Note: the PDK is modified. The flow below ran on ASAP7 with modified .lib files, in which the cells' delays, pin capacitances and power were randomly rescaled. The results are therefore not those of the original ASAP7. The other PDK files (.lef, .gds, wire RC) are unchanged.

==> config.mk <==
export PLATFORM = asap7
export DESIGN_NAME = ddr_read_arbiter
export DESIGN_NICKNAME = d
export VERILOG_FILES = /design/src/rtl/config_pkg.sv /design/src/rtl/ddr_arb_id_fifo.sv /design/src/rtl/ddr_read_arbiter.sv
export SDC_FILE = /design/constraint.sdc
export NUM_CORES = 1
export LEC_CHECK = 0
export BUFFER_PORTS_ARGS = -buffer_cell BUFx2_ASAP7_75t_R
export CELL_PAD_IN_SITES_DETAIL_PLACEMENT = 1
export CELL_PAD_IN_SITES_GLOBAL_PLACEMENT = 1
export CORE_ASPECT_RATIO = 0.75
export CORE_UTILIZATION = 25
export CORNER = TC
export CTS_BUF_LIST = BUFx8_ASAP7_75t_R
export DETAILED_ROUTE_END_ITERATION = 10
export GPL_TIMING_DRIVEN = 0
export PLACE_DENSITY_LB_ADDON = 0.1
export SKIP_LAST_GASP = 1
export SLEW_MARGIN = 30
export SYNTH_ARGS = -nofsm -noshare
export SYNTH_HDL_FRONTEND = slang
export SYNTH_HIERARCHICAL = 1
export SYNTH_MINIMUM_KEEP_SIZE = 0
export SYNTH_SLANG_ARGS = --single-unit
export TC_NLDM_LIB_FILES = /design/modified/asap7sc7p5t_AO_RVT_TT_nldm_211120.lib /design/modified/asap7sc7p5t_INVBUF_RVT_TT_nldm_220122.lib /design/modified/asap7sc7p5t_OA_RVT_TT_nldm_211120.lib /design/modified/asap7sc7p5t_SIMPLE_RVT_TT_nldm_211120.lib /design/modified/asap7sc7p5t_SEQ_RVT_TT_nldm_220123.lib
==> constraint.sdc <==
# times in ps, capacitances in fF
create_clock -name clk_i -period 490 [get_ports clk_i]
set_clock_uncertainty 15 [all_clocks]
set_input_delay 49 -clock clk_i [delete_from_list [all_inputs] [get_ports clk_i]]
set_output_delay 49 -clock clk_i [all_outputs]
set_load 5 [all_outputs]
==> src/rtl/config_pkg.sv <==
// Shared configuration types for the DDR side of the accelerator.
// Holds the DDR bus types plus the read-arbiter requester ID and FSM state.
package config_pkg;

  typedef logic [31:0] ddr_address_t;
  typedef logic [63:0] ddr_data_t;

  localparam int DDR_ARB_NUM_REQ = 4;

  typedef logic [$clog2(DDR_ARB_NUM_REQ)-1:0] ddr_req_id_t;

  typedef enum logic [1:0] {
    RUN,
    DRAIN,
    DRAINED
  } ddr_arb_state_e;

endpackage

==> src/rtl/ddr_arb_id_fifo.sv <==
// Synchronous FIFO of requester IDs, one entry per outstanding DDR read.
// Head is the owner of the oldest unreturned read; DEPTH must be a power of 2.
module ddr_arb_id_fifo
  import config_pkg::*;
#(
  parameter int DEPTH = 8,
  localparam int CNT_W = $clog2(DEPTH + 1),
  localparam int PTR_W = $clog2(DEPTH)
) (
  input  logic             clk_i,
  input  logic             rst_i,
  input  logic             push_i,
  input  ddr_req_id_t      push_id_i,
  input  logic             pop_i,
  output ddr_req_id_t      head_o,
  output logic             full_o,
  output logic             empty_o,
  output logic [CNT_W-1:0] count_o
);

  ddr_req_id_t      mem [DEPTH];
  logic [PTR_W-1:0] wr_ptr;
  logic [PTR_W-1:0] rd_ptr;
  logic [CNT_W-1:0] count_q;
  logic             push_ok;
  logic             pop_ok;

  assign full_o  = (count_q == CNT_W'(DEPTH));
  assign empty_o = (count_q == '0);
  assign count_o = count_q;
  assign head_o  = mem[rd_ptr];
  assign push_ok = push_i && !full_o;
  assign pop_ok  = pop_i && !empty_o;

  // Storage is write-only on push; contents need no reset since count gates reads.
  always_ff @(posedge clk_i) begin
    if (push_ok) begin
      mem[wr_ptr] <= push_id_i;
    end
  end

  // Pointers wrap naturally because DEPTH is a power of 2; count tracks occupancy.
  always_ff @(posedge clk_i) begin
    if (rst_i) begin
      wr_ptr  <= '0;
      rd_ptr  <= '0;
      count_q <= '0;
    end else begin
      if (push_ok) wr_ptr <= wr_ptr + PTR_W'(1);
      if (pop_ok)  rd_ptr <= rd_ptr + PTR_W'(1);
      unique case ({push_ok, pop_ok})
        2'b10:   count_q <= count_q + CNT_W'(1);
        2'b01:   count_q <= count_q - CNT_W'(1);
        default: count_q <= count_q;
      endcase
    end
  end

endmodule

==> src/rtl/ddr_read_arbiter.sv <==
// Round-robin arbiter sharing the single DDR read channel among NUM_REQ requesters.
// Each issued read's owner is queued in an ID FIFO so in-order responses route back.
// Optional feature: define DDR_ARB_STATS_EN to add per-requester grant counters (grant_cnt_o).
// NUM_REQ must not exceed DDR_ARB_NUM_REQ, since IDs are stored as ddr_req_id_t.
module ddr_read_arbiter
  import config_pkg::*;
#(
  parameter int NUM_REQ = DDR_ARB_NUM_REQ,
  parameter int MAX_OUTSTANDING = 8,
  localparam int CNT_W = $clog2(MAX_OUTSTANDING + 1)
) (
  input  logic                      clk_i,
  input  logic                      rst_i,
  input  logic [NUM_REQ-1:0]        req_valid_i,
  input  ddr_address_t [NUM_REQ-1:0] req_addr_i,
  output logic [NUM_REQ-1:0]        req_ready_o,
  output logic [NUM_REQ-1:0]        rsp_valid_o,
  output ddr_data_t                 rsp_data_o,
  output ddr_address_t              ddr_address_o,
  output logic                      ddr_r_en_o,
  input  ddr_data_t                 ddr_r_data_i,
  input  logic                      ddr_r_valid_i,
  input  logic                      drain_i,
  output logic                      drained_o,
  output logic                      err_o,
  output logic [CNT_W-1:0]          outstanding_o
`ifdef DDR_ARB_STATS_EN
  ,
  output logic [NUM_REQ-1:0][31:0]  grant_cnt_o
`endif
);

  ddr_arb_state_e   state_q;
  ddr_req_id_t      rr_ptr;
  ddr_req_id_t      grant_idx;
  ddr_req_id_t      fifo_head;
  logic             grant_any;
  logic             can_issue;
  logic             fifo_full;
  logic             fifo_empty;
  logic             pop;
  logic [CNT_W-1:0] fifo_count;

  assign outstanding_o = fifo_count;
  assign drained_o     = (state_q == DRAINED);
  assign pop           = ddr_r_valid_i && !fifo_empty;
  assign can_issue     = (state_q == RUN) && !drain_i && !fifo_full;

  ddr_arb_id_fifo #(
    .DEPTH (MAX_OUTSTANDING)
  ) u_id_fifo (
    .clk_i     (clk_i),
    .rst_i     (rst_i),
    .push_i    (grant_any),
    .push_id_i (grant_idx),
    .pop_i     (pop),
    .head_o    (fifo_head),
    .full_o    (fifo_full),
    .empty_o   (fifo_empty),
    .count_o   (fifo_count)
  );

  // Pick the first valid requester after the last grant, wrapping modulo NUM_REQ.
  always_comb begin
    int          cand;
    ddr_req_id_t cand_id;
    cand        = 0;
    cand_id     = '0;
    grant_any   = 1'b0;
    grant_idx   = rr_ptr;
    req_ready_o = '0;
    if (can_issue) begin
      for (int i = 1; i <= NUM_REQ; i++) begin
        cand    = (int'(rr_ptr) + i) % NUM_REQ;
        cand_id = ddr_req_id_t'(cand);
        if (!grant_any && req_valid_i[cand_id]) begin
          grant_any = 1'b1;
          grant_idx = cand_id;
        end
      end
    end
    if (grant_any) begin
      req_ready_o[grant_idx] = 1'b1;
    end
  end

  // Round-robin pointer remembers the last winner; it moves only on a grant.
  always_ff @(posedge clk_i) begin
    if (rst_i) begin
      rr_ptr <= ddr_req_id_t'(NUM_REQ - 1);
    end else if (grant_any) begin
      rr_ptr <= grant_idx;
    end
  end

  // Register the granted address onto the DDR read port one cycle after the grant.
  always_ff @(posedge clk_i) begin
    if (rst_i) begin
      ddr_r_en_o    <= 1'b0;
      ddr_address_o <= '0;
    end else begin
      ddr_r_en_o <= grant_any;
      if (grant_any) begin
        ddr_address_o <= req_addr_i[grant_idx];
      end
    end
  end

  // Route each DDR return to the FIFO head owner; flag returns nobody asked for.
  always_ff @(posedge clk_i) begin
    if (rst_i) begin
      rsp_valid_o <= '0;
      rsp_data_o  <= '0;
      err_o       <= 1'b0;
    end else begin
      rsp_valid_o <= '0;
      if (pop) begin
        rsp_valid_o[fifo_head] <= 1'b1;
        rsp_data_o             <= ddr_r_data_i;
      end
      if (ddr_r_valid_i && fifo_empty) begin
        err_o <= 1'b1;
      end
    end
  end

  // Drain handshake: stop granting, wait for the channel to empty, release on drain_i low.
  always_ff @(posedge clk_i) begin
    if (rst_i) begin
      state_q <= RUN;
    end else begin
      unique case (state_q)
        RUN: begin
          if (drain_i) state_q <= DRAIN;
        end
        DRAIN: begin
          if (!drain_i)              state_q <= RUN;
          else if (fifo_count == '0) state_q <= DRAINED;
        end
        DRAINED: begin
          if (!drain_i) state_q <= RUN;
        end
        default: state_q <= RUN;
      endcase
    end
  end

`ifdef DDR_ARB_STATS_EN
  // One wrapping counter per requester, bumped only for the granted index.
  always_ff @(posedge clk_i) begin
    if (rst_i) begin
      grant_cnt_o <= '0;
    end else if (grant_any) begin
      grant_cnt_o[grant_idx] <= grant_cnt_o[grant_idx] + 32'd1;
    end
  end
`endif

endmodule

==> asap7_excerpts/config.mk <==
# Some lines of asap7/config.mk
# The design's config.mk overrides what is set with ?=.
export DONT_USE_CELLS          = *x1p*_ASAP7* *xp*_ASAP7*
export DONT_USE_CELLS          += SDF* ICG*
export MIN_ROUTING_LAYER       ?= M2
export MIN_CLK_ROUTING_LAYER   ?= M4
export MAX_ROUTING_LAYER       ?= M7
==> asap7_excerpts/tech.lef <==
# Some lines of asap7/lef/asap7_tech_1x_201209.lef
LAYER M2
  TYPE ROUTING ;
  DIRECTION HORIZONTAL ;
  WIDTH 0.018 ;
  PITCH 0.045 0.036 ;
END M2
LAYER M3
  TYPE ROUTING ;
  DIRECTION VERTICAL ;
  PITCH 0.036 ;
  WIDTH 0.018 ;
END M3
LAYER M4
  TYPE ROUTING ;
  DIRECTION HORIZONTAL ;
  PITCH 0.048 ;
  WIDTH 0.024 ;
END M4
LAYER M5
  TYPE ROUTING ;
  DIRECTION VERTICAL ;
  PITCH 0.048 ;
  WIDTH 0.024 ;
END M5
LAYER M6
  TYPE ROUTING ;
  DIRECTION HORIZONTAL ;
  PITCH 0.064 ;
  WIDTH 0.032 ;
END M6
LAYER M7
  TYPE ROUTING ;
  DIRECTION VERTICAL ;
  PITCH 0.064 ;
  WIDTH 0.032 ;
  TYPE ROUTING ;
  DIRECTION VERTICAL ;
END M7
# Some lines of asap7/lef/asap7sc7p5t_28_R_1x_220121a.lef
SITE asap7sc7p5t
  CLASS CORE ;
  SIZE 0.054 BY 0.270 ;
END asap7sc7p5t
==> asap7_excerpts/setRC.tcl <==
# Some lines of asap7/setRC.tcl
# Resistance in kohm and capacitance in fF, per um of wire. Final timing uses extracted values instead.
set_layer_rc -layer M2 -resistance 4.62311E-02 -capacitance 1.84542E-01
set_layer_rc -layer M3 -resistance 3.63251E-02 -capacitance 1.53955E-01
set_layer_rc -layer M4 -resistance 2.03083E-02 -capacitance 1.89434E-01
set_layer_rc -layer M5 -resistance 1.93005E-02 -capacitance 1.71593E-01
set_layer_rc -layer M6 -resistance 1.18619E-02 -capacitance 1.76146E-01
set_layer_rc -layer M7 -resistance 1.25311E-02 -capacitance 1.47030E-01
set_wire_rc -signal -resistance 3.23151E-02 -capacitance 1.73323E-01
set_wire_rc -clock -resistance 5.13971E-02 -capacitance 1.44549E-01
==> asap7_excerpts/modified/cells.lib <==
/* Modified .lib (not the original ASAP7 values) */
/* An excerpt, not the whole library; the values are the modified ones that the flow read. It holds,
   for a selection of cell families, the type with the most instances after synthesis. Some cells of
   the worst setup path after synthesis are included. Delay tables are given for some arcs of that
   path, cut to the rows and columns near its slews and loads. Where several tables fit an arc's
   edges, the slowest sets its delay; tables that set no delay on this path are left out. Further
   tables are examples, with their first few index points only. All files have the units and
   conditions of the first. Everything else is left out. */
/* /design/modified/asap7sc7p5t_AO_RVT_TT_nldm_211120.lib (modified) */
library (asap7sc7p5t_AO_RVT_TT_nldm_211120) {
  delay_model : table_lookup;
  capacitive_load_unit (1,ff);
  leakage_power_unit : "1pW";
  time_unit : "1ps";
  voltage_unit : "1V";
  nom_voltage : 0.7;
  lu_table_template (delay_template_7x7_x1) {
    variable_1 : input_net_transition;
    variable_2 : total_output_net_capacitance;
  }
  power_lut_template (power_template_7x7_x1) {
    variable_1 : input_transition_time;
    variable_2 : total_output_net_capacitance;
  }
  cell (AO21x1_ASAP7_75t_R) {
    area : 0.08748;
    leakage_power () {
      value : 47.3199;
    }
    pin (Y) {
      direction : output;
      function : "(A1 * A2) + (B)";
      timing () {
        related_pin : "B";
        timing_sense : positive_unate;
        timing_type : combinational;
        when : "(!A1 * A2)";
        cell_rise (delay_template_7x7_x1) {
          index_1 ("10, 20");
          index_2 ("0.72, 1.44");
          values ( \
            "14.1183, 16.9308", \
            "16.8195, 19.6406" \
          );
        }
      }
      internal_power () {
        related_pin : "B";
        when : "(!A1 * !A2)";
        rise_power (power_template_7x7_x1) {
          index_1 ("5, 10");
          index_2 ("0.72, 1.44");
          values ( \
            "0.149587, 0.155586", \
            "0.14343, 0.149091" \
          );
        }
      }
    }
    pin (A1) {
      direction : input;
      capacitance : 0.500422;
    }
    pin (A2) {
      direction : input;
      capacitance : 0.513018;
    }
    pin (B) {
      direction : input;
      capacitance : 0.513663;
    }
  }
}
/* /design/modified/asap7sc7p5t_INVBUF_RVT_TT_nldm_220122.lib (modified) */
library (asap7sc7p5t_INVBUF_RVT_TT_nldm_211120) {
  lu_table_template (delay_template_7x7_x1) {
    variable_1 : input_net_transition;
    variable_2 : total_output_net_capacitance;
  }
  power_lut_template (power_template_7x7_x1) {
    variable_1 : input_transition_time;
    variable_2 : total_output_net_capacitance;
  }
  cell (BUFx2_ASAP7_75t_R) {
    area : 0.0729;
    leakage_power () {
      value : 61.3917;
    }
    pin (Y) {
      direction : output;
      function : "A";
      timing () {
        related_pin : "A";
        timing_sense : positive_unate;
        timing_type : combinational;
        cell_fall (delay_template_7x7_x1) {
          index_1 ("10, 20");
          index_2 ("1.44, 2.88, 5.76");
          values ( \
            "14.9142, 17.1863, 21.0812", \
            "17.6374, 19.8461, 23.6915" \
          );
        }
      }
      internal_power () {
        related_pin : "A";
        rise_power (power_template_7x7_x1) {
          index_1 ("5, 10, 20");
          index_2 ("1.44, 2.88");
          values ( \
            "0.252, 0.264051", \
            "0.246715, 0.257765", \
            "0.235713, 0.242768" \
          );
        }
      }
    }
    pin (A) {
      direction : input;
      capacitance : 0.59305;
    }
  }
  cell (INVx1_ASAP7_75t_R) {
    area : 0.04374;
    leakage_power () {
      value : 28.6489;
    }
    pin (Y) {
      direction : output;
      function : "!A";
    }
    pin (A) {
      direction : input;
      capacitance : 0.607529;
    }
  }
  cell (INVx3_ASAP7_75t_R) {
    area : 0.0729;
    pin (Y) {
      direction : output;
      function : "!A";
      timing () {
        related_pin : "A";
        timing_sense : negative_unate;
        timing_type : combinational;
        cell_rise (delay_template_7x7_x1) {
          index_1 ("10, 20, 40");
          index_2 ("5.76, 11.52");
          values ( \
            "9.86368, 15.5151", \
            "12.6473, 18.267", \
            "17.1713, 23.9029" \
          );
        }
      }
    }
    pin (A) {
      direction : input;
      capacitance : 1.73152;
    }
  }
}
/* /design/modified/asap7sc7p5t_OA_RVT_TT_nldm_211120.lib (modified) */
library (asap7sc7p5t_OA_RVT_TT_nldm_211120) {
  lu_table_template (delay_template_7x7_x1) {
    variable_1 : input_net_transition;
    variable_2 : total_output_net_capacitance;
  }
  cell (OA211x2_ASAP7_75t_R) {
    area : 0.11664;
    leakage_power () {
      value : 74.4696;
    }
    pin (Y) {
      direction : output;
      function : "(A1 * B * C) + (A2 * B * C)";
      timing () {
        related_pin : "B";
        timing_sense : positive_unate;
        timing_type : combinational;
        when : "(A1 * A2 * C)";
        cell_fall (delay_template_7x7_x1) {
          index_1 ("5, 10, 20, 40, 80");
          index_2 ("1.44, 2.88, 5.76");
          values ( \
            "45.617, 50.8288, 59.1854", \
            "47.886, 53.1415, 61.4488", \
            "52.1765, 57.4067, 65.7703", \
            "62.0461, 67.2071, 75.6369", \
            "80.1549, 85.459, 93.8535" \
          );
        }
      }
    }
    pin (A1) {
      direction : input;
      capacitance : 0.414878;
    }
    pin (A2) {
      direction : input;
      capacitance : 0.439372;
    }
    pin (B) {
      direction : input;
      capacitance : 0.33474;
    }
    pin (C) {
      direction : input;
      capacitance : 0.343786;
    }
  }
}
/* /design/modified/asap7sc7p5t_SIMPLE_RVT_TT_nldm_211120.lib (modified) */
library (asap7sc7p5t_SIMPLE_RVT_TT_nldm_211120) {
  lu_table_template (delay_template_7x7_x1) {
    variable_1 : input_net_transition;
    variable_2 : total_output_net_capacitance;
  }
  cell (AND3x1_ASAP7_75t_R) {
    area : 0.08748;
    leakage_power () {
      value : 73.5548;
    }
    pin (Y) {
      direction : output;
      function : "(A * B * C)";
    }
    pin (A) {
      direction : input;
      capacitance : 0.495394;
    }
    pin (B) {
      direction : input;
      capacitance : 0.464533;
    }
    pin (C) {
      direction : input;
      capacitance : 0.463924;
    }
  }
  cell (AND3x2_ASAP7_75t_R) {
    area : 0.10206;
    pin (Y) {
      direction : output;
      function : "(A * B * C)";
      timing () {
        related_pin : "C";
        timing_sense : positive_unate;
        timing_type : combinational;
        cell_rise (delay_template_7x7_x1) {
          index_1 ("10, 20, 40");
          index_2 ("2.88, 5.76");
          values ( \
            "40.4404, 48.8627", \
            "42.5404, 50.9786", \
            "46.414, 54.867" \
          );
        }
      }
    }
    pin (A) {
      direction : input;
      capacitance : 0.495985;
    }
    pin (B) {
      direction : input;
      capacitance : 0.462676;
    }
    pin (C) {
      direction : input;
      capacitance : 0.490656;
    }
  }
  cell (FAx1_ASAP7_75t_R) {
    area : 0.20412;
    leakage_power () {
      value : 125.192;
    }
    pin (CON) {
      direction : output;
      function : "(!A * !B) + (!A * !CI) + (!B * !CI)";
      timing () {
        related_pin : "CI";
        timing_sense : negative_unate;
        timing_type : combinational;
        when : "(!A * B)";
        cell_rise (delay_template_7x7_x1) {
          index_1 ("5, 10");
          index_2 ("0.72, 1.44");
          values ( \
            "21.1233, 27.769", \
            "22.8824, 29.5005" \
          );
        }
      }
    }
    pin (SN) {
      direction : output;
      function : "(A * B * !CI) + (A * !B * CI) + (!A * B * CI) + (!A * !B * !CI)";
    }
    pin (A) {
      direction : input;
      capacitance : 2.06446;
    }
    pin (B) {
      direction : input;
      capacitance : 2.25628;
    }
    pin (CI) {
      direction : input;
      capacitance : 1.68874;
    }
  }
  cell (NAND2x1_ASAP7_75t_R) {
    area : 0.08748;
    leakage_power () {
      value : 67.5143;
    }
    pin (Y) {
      direction : output;
      function : "(!A) + (!B)";
    }
    pin (A) {
      direction : input;
      capacitance : 0.841656;
    }
    pin (B) {
      direction : input;
      capacitance : 0.841781;
    }
  }
  cell (NAND2x2_ASAP7_75t_R) {
    area : 0.1458;
    pin (Y) {
      direction : output;
      function : "(!A) + (!B)";
      timing () {
        related_pin : "A";
        timing_sense : negative_unate;
        timing_type : combinational;
        cell_fall (delay_template_7x7_x1) {
          index_1 ("20, 40");
          index_2 ("2.88, 5.76");
          values ( \
            "16.6839, 22.4351", \
            "20.7131, 27.4743" \
          );
        }
      }
    }
    pin (A) {
      direction : input;
      capacitance : 1.63374;
    }
    pin (B) {
      direction : input;
      capacitance : 1.73359;
    }
  }
  cell (NOR2x1_ASAP7_75t_R) {
    area : 0.08748;
    leakage_power () {
      value : 40.2108;
    }
    pin (Y) {
      direction : output;
      function : "(!A * !B)";
    }
    pin (A) {
      direction : input;
      capacitance : 0.961306;
    }
    pin (B) {
      direction : input;
      capacitance : 0.976493;
    }
  }
  cell (NOR2x2_ASAP7_75t_R) {
    area : 0.1458;
    pin (Y) {
      direction : output;
      function : "(!A * !B)";
      timing () {
        related_pin : "B";
        timing_sense : negative_unate;
        timing_type : combinational;
        cell_rise (delay_template_7x7_x1) {
          index_1 ("40, 80");
          index_2 ("1.44, 2.88");
          values ( \
            "19.7784, 25.6196", \
            "25.1393, 33.1643" \
          );
        }
      }
    }
    pin (A) {
      direction : input;
      capacitance : 1.85356;
    }
    pin (B) {
      direction : input;
      capacitance : 1.9688;
    }
  }
  cell (OR3x1_ASAP7_75t_R) {
    area : 0.08748;
    leakage_power () {
      value : 83.9685;
    }
    pin (Y) {
      direction : output;
      function : "(A) + (B) + (C)";
      timing () {
        related_pin : "A";
        timing_sense : positive_unate;
        timing_type : combinational;
        cell_rise (delay_template_7x7_x1) {
          index_1 ("5, 10, 20");
          index_2 ("0.72, 1.44, 2.88");
          values ( \
            "10.9099, 13.4193, 18.1882", \
            "12.2839, 14.7886, 19.565", \
            "14.6414, 17.1522, 21.9339" \
          );
        }
      }
    }
    pin (A) {
      direction : input;
      capacitance : 0.544188;
    }
    pin (B) {
      direction : input;
      capacitance : 0.508817;
    }
    pin (C) {
      direction : input;
      capacitance : 0.50908;
    }
  }
  cell (XNOR2x2_ASAP7_75t_R) {
    area : 0.16038;
    leakage_power () {
      value : 120.634;
    }
    pin (Y) {
      direction : output;
      function : "(A * B) + (!A * !B)";
      timing () {
        related_pin : "A";
        timing_sense : positive_unate;
        timing_type : combinational;
        when : "B";
        cell_rise (delay_template_7x7_x1) {
          index_1 ("5, 10, 20");
          index_2 ("1.44, 2.88");
          values ( \
            "24.5785, 28.7265", \
            "25.8744, 30.0219", \
            "28.3977, 32.5314" \
          );
        }
      }
    }
    pin (A) {
      direction : input;
      capacitance : 0.865663;
    }
    pin (B) {
      direction : input;
      capacitance : 0.83691;
    }
  }
}
/* /design/modified/asap7sc7p5t_SEQ_RVT_TT_nldm_220123.lib (modified) */
library (asap7sc7p5t_SEQ_RVT_TT_nldm_220123) {
  lu_table_template (delay_template_7x7) {
    variable_1 : input_net_transition;
    variable_2 : total_output_net_capacitance;
  }
  power_lut_template (passive_power_template_7x1) {
    variable_1 : input_transition_time;
  }
  cell (DFFHQNx1_ASAP7_75t_R) {
    area : 0.2916;
    leakage_power () {
      value : 110.274;
    }
    pin (QN) {
      direction : output;
      function : "IQN";
      timing () {
        related_pin : "CLK";
        timing_sense : non_unate;
        timing_type : rising_edge;
        cell_fall (delay_template_7x7) {
          index_1 ("5, 10");
          index_2 ("2.88, 5.76");
          values ( \
            "65.4288, 79.222", \
            "67.3582, 81.1519" \
          );
        }
      }
    }
    pin (CLK) {
      direction : input;
      capacitance : 0.479483;
      internal_power () {
        when : "(!D * !QN)";
        fall_power (passive_power_template_7x1) {
          index_1 ("5, 10, 20");
          values ( \
            "0.860756, 0.855608, 0.846759" \
          );
        }
      }
    }
    pin (D) {
      direction : input;
      capacitance : 0.56441;
    }
    ff (IQN,IQNN) {
      clocked_on : "CLK";
      next_state : "!D";
    }
  }
}
(results with the modified .lib)
# After elaboration in Yosys (flattened, before gate mapping)
# Memories as Yosys holds them, arrays and structs flattened. A register that Yosys moved wholly into a read port is not among the register bits.
# Index checks and enable logic that the tools add are counted.
[totals] reg_bits=116 ramBits=16 in_bits=200 output_inout_bits=111 word_cells=96 mem_count=1
[op_classes] n_addsub=8 magnitude_cmp=8 n_eq_ne=8 n_mux=38 n_bitwise=1 reduce_logical=22
[mem_list] name="u_id_fifo.mem" words=8 width=2 rd=1 rd_ports_with_merged_regs=1 write_ports=1 line_no="ddr_arb_id_fifo.sv:21" rtl="ddr_req_id_t mem [DEPTH];"
[ops] operator="32-bit binary-select mux with 2-bit select" n=1
[ops] operator="32-bit two-way mux" n=1
[ops] operator="2-bit by 3-bit < comparator with 1-bit output (second input constant)" n=6
[ops] operator="2-bit two-way mux" n=9
[ops] operator="1-bit two-way mux" n=16
[ops] operator="1-bit logical AND" n=11
[ops] operator="1-bit binary-select mux with 2-bit select" n=4
[ops] operator="4-bit one-hot mux with 2 select lines" n=1
[ops] operator="3-bit by 1-bit adder with 3-bit output (second input constant)" n=2
[ops] operator="1-bit zero test" n=6
[ops] operator="3-bit two-way mux" n=2
[ops] operator="2-bit one-hot mux with 3 select lines" n=1
[ops] operator="2-bit by 1-bit adder with 2-bit output (second input constant)" n=2
[ops] operator="2-bit adder (second input constant)" n=2
[ops] operator="4-bit by 1-bit adder with 4-bit output (second input constant)" n=1
[ops] operator="1-bit demux with 2-bit select" n=2
[ops] operator="2-bit by 1-bit == test with 1-bit output (second input constant)" n=2
[ops] operator="2-bit == test (second input constant)" n=2
[ops] operator="4-bit == test (second input constant)" n=1
[ops] operator="2-bit by 1-bit >= comparator with 1-bit output (second input constant)" n=2
[ops] operator="4-bit zero test" n=1
[ops] operator="4-bit two-way mux" n=1
[ops] operator="2-bit != test (second input constant)" n=2
[ops] operator="4-bit by 1-bit subtractor with 4-bit output (second input constant)" n=1
[ops] operator="6 further kinds" n=6

# Longest topological paths before layout
[depth] word_depth=22 depth_mapped=14 ltp_nobuf=13

# Cells and area by module
# Netlist, hierarchy kept.
[modules_own_cells] mod="ddr_read_arbiter" n_inst=1 cells_each=755 area_each_um2=86.314 seq_area_each_um2=30.910
[modules_own_cells] mod="ddr_arb_id_fifo" n_inst=1 cells_each=179 area_each_um2=22.030 seq_area_each_um2=8.456

# Worst setup path after synthesis
# No wires, ideal clock.
[synth_timing] path_type="reg2reg" startpoint="reg u_id_fifo.count_q[0] (netlist: u_id_fifo/count_o[0])" endpoint="reg u_id_fifo.count_q[2] (netlist: u_id_fifo/count_o[2])" arrival_ps=462.7 t_required_ps=455.1 setup_slack_ps=-7.6 path_stages_with_launch=15 n_path_buf=1 period_less_slack_ps=497.6 path_cell_list="DFFHQNx1 > NAND3x2 > NOR2x1 > NOR2x2 > AND3x2 > NAND2x2 > INVx3 > OAI21x1 > OA211x2 > BUFx2 > FAx1 > INVx1 > OA211x2 > AOI221x1 > AO21x1"
[synth_between] elab_chain_len=7 elab_cells_between_ends=15 classes_between="add/sub (2); eq/ne (3); mux (2); reduce/logical (8)"
[synth_lines] item="from (decl)" line_no="ddr_arb_id_fifo.sv:24" rtl="logic [CNT_W-1:0] count_q;"
[synth_lines] item="from (signal assigned)" line_no="ddr_arb_id_fifo.sv:52" rtl="2'b10: count_q <= count_q + CNT_W'(1);"
[synth_lines] item="from (signal assigned)" line_no="ddr_arb_id_fifo.sv:53" rtl="2'b01: count_q <= count_q - CNT_W'(1);"
[synth_lines] item="from (signal assigned)" line_no="ddr_arb_id_fifo.sv:54" rtl="default: count_q <= count_q;"
[synth_lines] item="4-bit == test *" line_no="ddr_arb_id_fifo.sv:28" rtl="assign full_o = (count_q == CNT_W'(DEPTH));"
[synth_lines] item="named net fifo_full" line_no="ddr_read_arbiter.sv:39" rtl="logic fifo_full;"
[synth_lines] item="1-bit zero test *" line_no="ddr_read_arbiter.sv:47" rtl="assign can_issue = (state_q == RUN) && !drain_i && !fifo_full;"
[synth_lines] item="1-bit logical AND *" line_no="ddr_read_arbiter.sv:47"
[synth_lines] item="1-bit two-way mux *" line_no="ddr_read_arbiter.sv:72" rtl="if (can_issue) begin"
[synth_lines] item="named net grant_any" line_no="ddr_read_arbiter.sv:37" rtl="logic grant_any;"
[synth_lines] item="1-bit logical AND *" line_no="ddr_arb_id_fifo.sv:32" rtl="assign push_ok = push_i && !full_o;"
[synth_lines] item="2-bit by 1-bit == test with 1-bit output or 2-bit == test (tied branches)" line_no="ddr_arb_id_fifo.sv:51" rtl="unique case ({push_ok, pop_ok})"
[synth_lines] item="4-bit one-hot mux with 2 select lines or 2-bit nonzero test (tied branches)"
# The timed path passes the listed nets; every way through them passes the cells marked *.
# A chain may end at the register's enable or synchronous reset.

# Worst setup path after layout
[layout_timing] startpoint="reg u_id_fifo.count_q[1] (netlist: u_id_fifo/count_o[1])" endpoint="reg u_id_fifo.count_q[2] (netlist: u_id_fifo/count_o[2])"
# Same word-level chain as after synthesis.

# Cells and area after synthesis, for the excerpt's cell types
[synth_cells_by_type] cell="BUFx2" n=145 area_um2=10.570
[synth_cells_by_type] cell="INVx1" n=145 area_um2=6.342
[synth_cells_by_type] cell="DFFHQNx1" n=135 area_um2=39.366
[synth_cells_by_type] cell="AO21x1" n=111 area_um2=9.710
[synth_cells_by_type] cell="AND3x1" n=91 area_um2=7.961
[synth_cells_by_type] cell="OA211x2" n=77 area_um2=8.981
[synth_cells_by_type] cell="NAND2x1" n=20 area_um2=1.750
[synth_cells_by_type] cell="NOR2x1" n=9 area_um2=0.787
[synth_cells_by_type] cell="OR3x1" n=7 area_um2=0.612
[synth_cells_by_type] cell="XNOR2x2" n=2 area_um2=0.321
[synth_cells_by_type] cell="AND3x2" n=2 area_um2=0.204
[synth_cells_by_type] cell="FAx1" n=1 area_um2=0.204
[synth_cells_by_type] cell="NAND2x2" n=1 area_um2=0.146
[synth_cells_by_type] cell="NOR2x2" n=1 area_um2=0.146
[synth_cells_by_type] cell="INVx3" n=1 area_um2=0.073
[synth_cells_by_type] cell="types not in the excerpt (25)" n=186 area_um2=21.170
[synth_cells_by_type] cell="total" n=934 area_um2=108.344

# Slew, load and delay along the worst setup path after synthesis
# No wires, ideal clock.
[synth_launch] path_type="reg2reg" launch_clk_at_ps=0.0
[synth_path_arcs] cell="DFFHQNx1" pins="CLK->QN" edges="rise->fall" input_slew_ps=0.0 fanout=6 output_load_fF=4.94 arc_delay_ps=73.4 out_arrival_ps=73.4
[synth_path_arcs] cell="NAND3x2" pins="C->Y" edges="fall->rise" input_slew_ps=53.3 fanout=10 output_load_fF=5.73 arc_delay_ps=52.3 out_arrival_ps=125.7
[synth_path_arcs] cell="NOR2x1" pins="B->Y" edges="rise->fall" input_slew_ps=59.0 fanout=3 output_load_fF=2.97 arc_delay_ps=38.5 out_arrival_ps=164.2
[synth_path_arcs] cell="NOR2x2" pins="B->Y" edges="fall->rise" input_slew_ps=42.0 fanout=2 output_load_fF=0.95 arc_delay_ps=18.0 out_arrival_ps=182.3
[synth_path_arcs] cell="AND3x2" pins="C->Y" edges="rise->rise" input_slew_ps=21.5 fanout=3 output_load_fF=2.97 arc_delay_ps=43.1 out_arrival_ps=225.4
[synth_path_arcs] cell="NAND2x2" pins="A->Y" edges="rise->fall" input_slew_ps=26.1 fanout=3 output_load_fF=3.92 arc_delay_ps=20.1 out_arrival_ps=245.5
[synth_path_arcs] cell="INVx3" pins="A->Y" edges="fall->rise" input_slew_ps=22.7 fanout=11 output_load_fF=6.80 arc_delay_ps=14.3 out_arrival_ps=259.8
[synth_path_arcs] cell="OAI21x1" pins="B->Y" edges="rise->fall" input_slew_ps=18.3 fanout=4 output_load_fF=1.91 arc_delay_ps=20.6 out_arrival_ps=280.4
[synth_path_arcs] cell="OA211x2" pins="B->Y" edges="fall->fall" input_slew_ps=31.9 fanout=1 output_load_fF=0.59 arc_delay_ps=55.0 out_arrival_ps=335.4
[synth_path_arcs] cell="BUFx2" pins="A->Y" edges="fall->fall" input_slew_ps=16.5 fanout=1 output_load_fF=1.69 arc_delay_ps=17.1 out_arrival_ps=352.5
[synth_path_arcs] cell="FAx1" pins="CI->CON" edges="fall->rise" input_slew_ps=7.8 fanout=2 output_load_fF=0.94 arc_delay_ps=24.2 out_arrival_ps=376.6
[synth_path_arcs] cell="INVx1" pins="A->Y" edges="rise->fall" input_slew_ps=49.4 fanout=1 output_load_fF=0.33 arc_delay_ps=8.5 out_arrival_ps=385.2
[synth_path_arcs] cell="OA211x2" pins="B->Y" edges="fall->fall" input_slew_ps=9.6 fanout=2 output_load_fF=1.12 arc_delay_ps=46.5 out_arrival_ps=431.7
[synth_path_arcs] cell="AOI221x1" pins="A2->Y" edges="fall->rise" input_slew_ps=18.8 fanout=1 output_load_fF=0.51 arc_delay_ps=15.2 out_arrival_ps=446.8
[synth_path_arcs] cell="AO21x1" pins="B->Y" edges="rise->rise" input_slew_ps=18.8 fanout=1 output_load_fF=0.56 arc_delay_ps=15.9 out_arrival_ps=462.7
[synth_capture] arrival_ps=462.7 t_required_ps=455.1 setup_slack_ps=-7.6

(results with the modified .lib)
==> reports/metrics.csv <==
metric,value,unit
hold_depth,2,
synth_top_flop_cell,DFFHQNx1,
fin_cells,1421,
place_congestion,0.564,
power,2.24,mW
peakVddDrop,3.34,mV
rows,66,
grt_max_degree,17,
avgSynthCellArea,0.116,um2
viasPerCell,6.72,
synth_comb_area_leader,compound AO/OA/AOI/OAI gates,
setup_violations,0,
synth-compound-area-share,30.8,%
cts_buffers,17,
wl_m2,1570,um
start_util,25.4,%
route.vias.total,9548,
netlist_area,108,um2
grt_pass1_wl,5210,um
wl,3570,um
synth-xor-area-share,0.444,%
p_comb_share,49.9,%
r2r_end,u_id_fifo/count_o[2],
drv_cap,0,
drc,0,
startpoint_type,flop,
drive_gt1_share,56.1,%
nNetsFinal,1478,
p_switching,0.625,mW
rsz0062_at_grt,no,
grt_overflow,0,
place_inst,1376,
dp_hpwl,2770,um
ios,311,
area_growth,30.0,%
cts_max_level,4,
worstHoldStart,drain_i,
n_antenna_cell,0,
ys_seq_area_share,36.3,%
p_leak,66.5,nW
m3_length,1410,um
crit_type,reg -> reg,
p_int,1.61,mW
fmax,2130,MHz
reg2reg_depth,14,
cts_tree,built,
m4_length,306,um
slew_viol_final,0,
dieArea,522,um2
final.period_utilization,95.9,%
rrSetupSlack,20,ps
synth.ff_latch_count,135,
cp.required,517,ps
timing.rr.start,u_id_fifo/count_o[1],
first_iter_violations,233,
min_period,470,ps
pre_cts_ws,-35.7,ps
synth_cells,934,
tightestPinTransition,65.7,ps
hold_viol,0,
clkPwrFrac,15.6,%
power.density,15900,mW/mm2
relSlewSlack,79.5,%
antenna_left,0,
clk_latency,48,ps
min_to,state_q[0],
fp.dieW,26.0,um
clkSinkCount,135,
p_sw_share,27.9,%
status,completed,
dr.pass1.iters,3,
async_reset_ff_share,0,%
power_frac_seq,34.5,%
synthAdderAreaFrac,0.188,%
synthSimpleGateAreaFrac,14.6,%
ys_types,40,
path_max_fanout,7,
clk_pin_slew,13,ps
wl_per_cell,2.51,um
hold_class,in -> reg,
setup_ws,19.9,ps
port_buffers,310,
synth_nets,1135,
clock-root-buffer,BUFx8,
grt_pass1_vias,9258,
cp-end-kind,flop,
cts_buffer_depth,2,
whs,8.83,ps
yosysWarningCount,33,
grt.total_usage,8.14,%
die_height,20.0,um
worstPathArrival,497,ps
coreArea,427,um2
==> synthesized netlist by cell type, drive strengths merged (5+ instances only) <==
cell type / instances / share of area, %
BUF: 167 / 12
INV: 146 / 5.9
DFFHQN: 135 / 36
AO21: 122 / 10
AND3: 94 / 7.7
OA211: 77 / 8.3
OA21: 69 / 6.5
AO221: 33 / 4.4
NAND2: 21 / 1.7
AND2: 19 / 1.7
NOR2: 10 / 0.86
OR2: 7 / 0.59
OR3: 7 / 0.57
OR4: 5 / 0.47
==> cells in the final DEF, fill, tap and decap left out, drive strengths merged, types with 5 or more instances in the layout <==
cell type / netlist / routed
BUF: 167 / 509
INV: 146 / 158
DFFHQN: 135 / 135
AO21: 122 / 122
AND3: 94 / 94
OA211: 77 / 77
OA21: 69 / 69
AO221: 33 / 33
NAND2: 21 / 21
AND2: 19 / 19
NOR2: 10 / 10
OR3: 7 / 7
OR2: 7 / 7
OR4: 5 / 5
==> layer usage <==
layer / up-vias / global-route usage (%) / share of wire, %
M5: 0 / 4.25 / 8.1
M4: 229 / 3.56 / 8.6
M1: 3769 / - / -
M2: 5039 / 19.0 / 44
M3: 511 / 13.6 / 39
M6: 0 / 0 / 0
M7: - / 0 / 0
==> power by group through the flow <==
stage	combinational (mW)	clock (mW)	sequential, mW
5_1_grt	1.16	0.367	0.776
2_1_floorplan	0.872	0	0.786
6_report	1.12	0.348	0.773
3_3_place_gp	1.10	0	0.790
3_5_place_dp	1.10	0	0.790
4_1_cts	1.12	0.356	0.774
==> registers in the layout, indices dropped and copies added (netlist names), 2 cells and up, named ones only <==
register           count
state_q                2
rr_ptr                 2
rsp_valid_o            4
u_id_fifo/wr_ptr       3
u_id_fifo/mem         16
ddr_address_o         32
u_id_fifo/count_o      4
u_id_fifo/rd_ptr       3
rsp_data_o            64
==> per-stage QoR <==
stage,setup TNS [ps],cell area (um2),util (%)
final,0,141,33.0
after global routing,0,141,33.0
after CTS,0,140,32.7
after detailed placement,-58.3,135,31.6
after global placement,-58.5,135,31.6
after floorplan,0,108,-
==> cell type report <==
| cell class | count | area [um2] |
|---|---|---|
| Fill cell | 2618 | 286 |
| Multi-Input combinational cell | 486 | 50.1 |
| Sequential cell | 135 | 39.4 |
| Timing Repair Buffer | 324 | 23.8 |
| Buffer | 167 | 12.7 |
| Inverter | 146 | 6.42 |
| Tap cell | 132 | 3.85 |
| Clock buffer | 18 | 3.15 |
| Clock inverter | 13 | 1.43 |
==> critical path, cell delays in order, from the launching register on <==
cell      delay (ps)
DFFHQNx2          79
NAND3x2           40
NOR2x2            28
NOR2x2            18
AND3x4            38
NAND2x2           18
INVx3             12
OAI21x1           19
OA211x2           51
BUFx2             17
FAx1              25
INVx1              9
OA211x2           48
AO22x1            26
AO21x1            19
==> repair_timing <==
action,in CTS,in global routing
hold buffers,0,0
pin swaps,1,4
endpoints found under the setup margin,6,4
resized for setup,1,3
setup buffers,3,11
==> worst max-delay path by stage <==
| stage | start | to | slack, ps | cells after the start |
|---|---|---|---|---|
| 6_report | u_id_fifo/count_o[1] | u_id_fifo/count_o[2] | 20 | 14 |
| 5_1_grt | u_id_fifo/count_o[1] | req_ready_o[0] | 2 | 9 |
| 4_1_cts | u_id_fifo/count_o[1] | u_id_fifo/count_o[2] | 0.2 | 14 |
| 3_5_place_dp | u_id_fifo/count_o[0] | u_id_fifo/count_o[2] | -36 | 14 |
| 3_3_place_gp | u_id_fifo/count_o[0] | u_id_fifo/count_o[2] | -36 | 14 |
| 2_1_floorplan | u_id_fifo/count_o[0] | u_id_fifo/count_o[2] | 2 | 14 |
==> kinds of logic (layout without fill, tap and decap cells) <==
| logic type | Yosys count | in the layout |
|---|---|---|
| xor+xnor | 3 | 3 |
| flops | 135 | 135 |
| compound gates | 312 | 312 |
| fa+ha+maj | 1 | 1 |
| buf+inv | 313 | 668 |
| simple gates | 170 | 170 |
No activity file was read; power rests on OpenSTA's default activity.
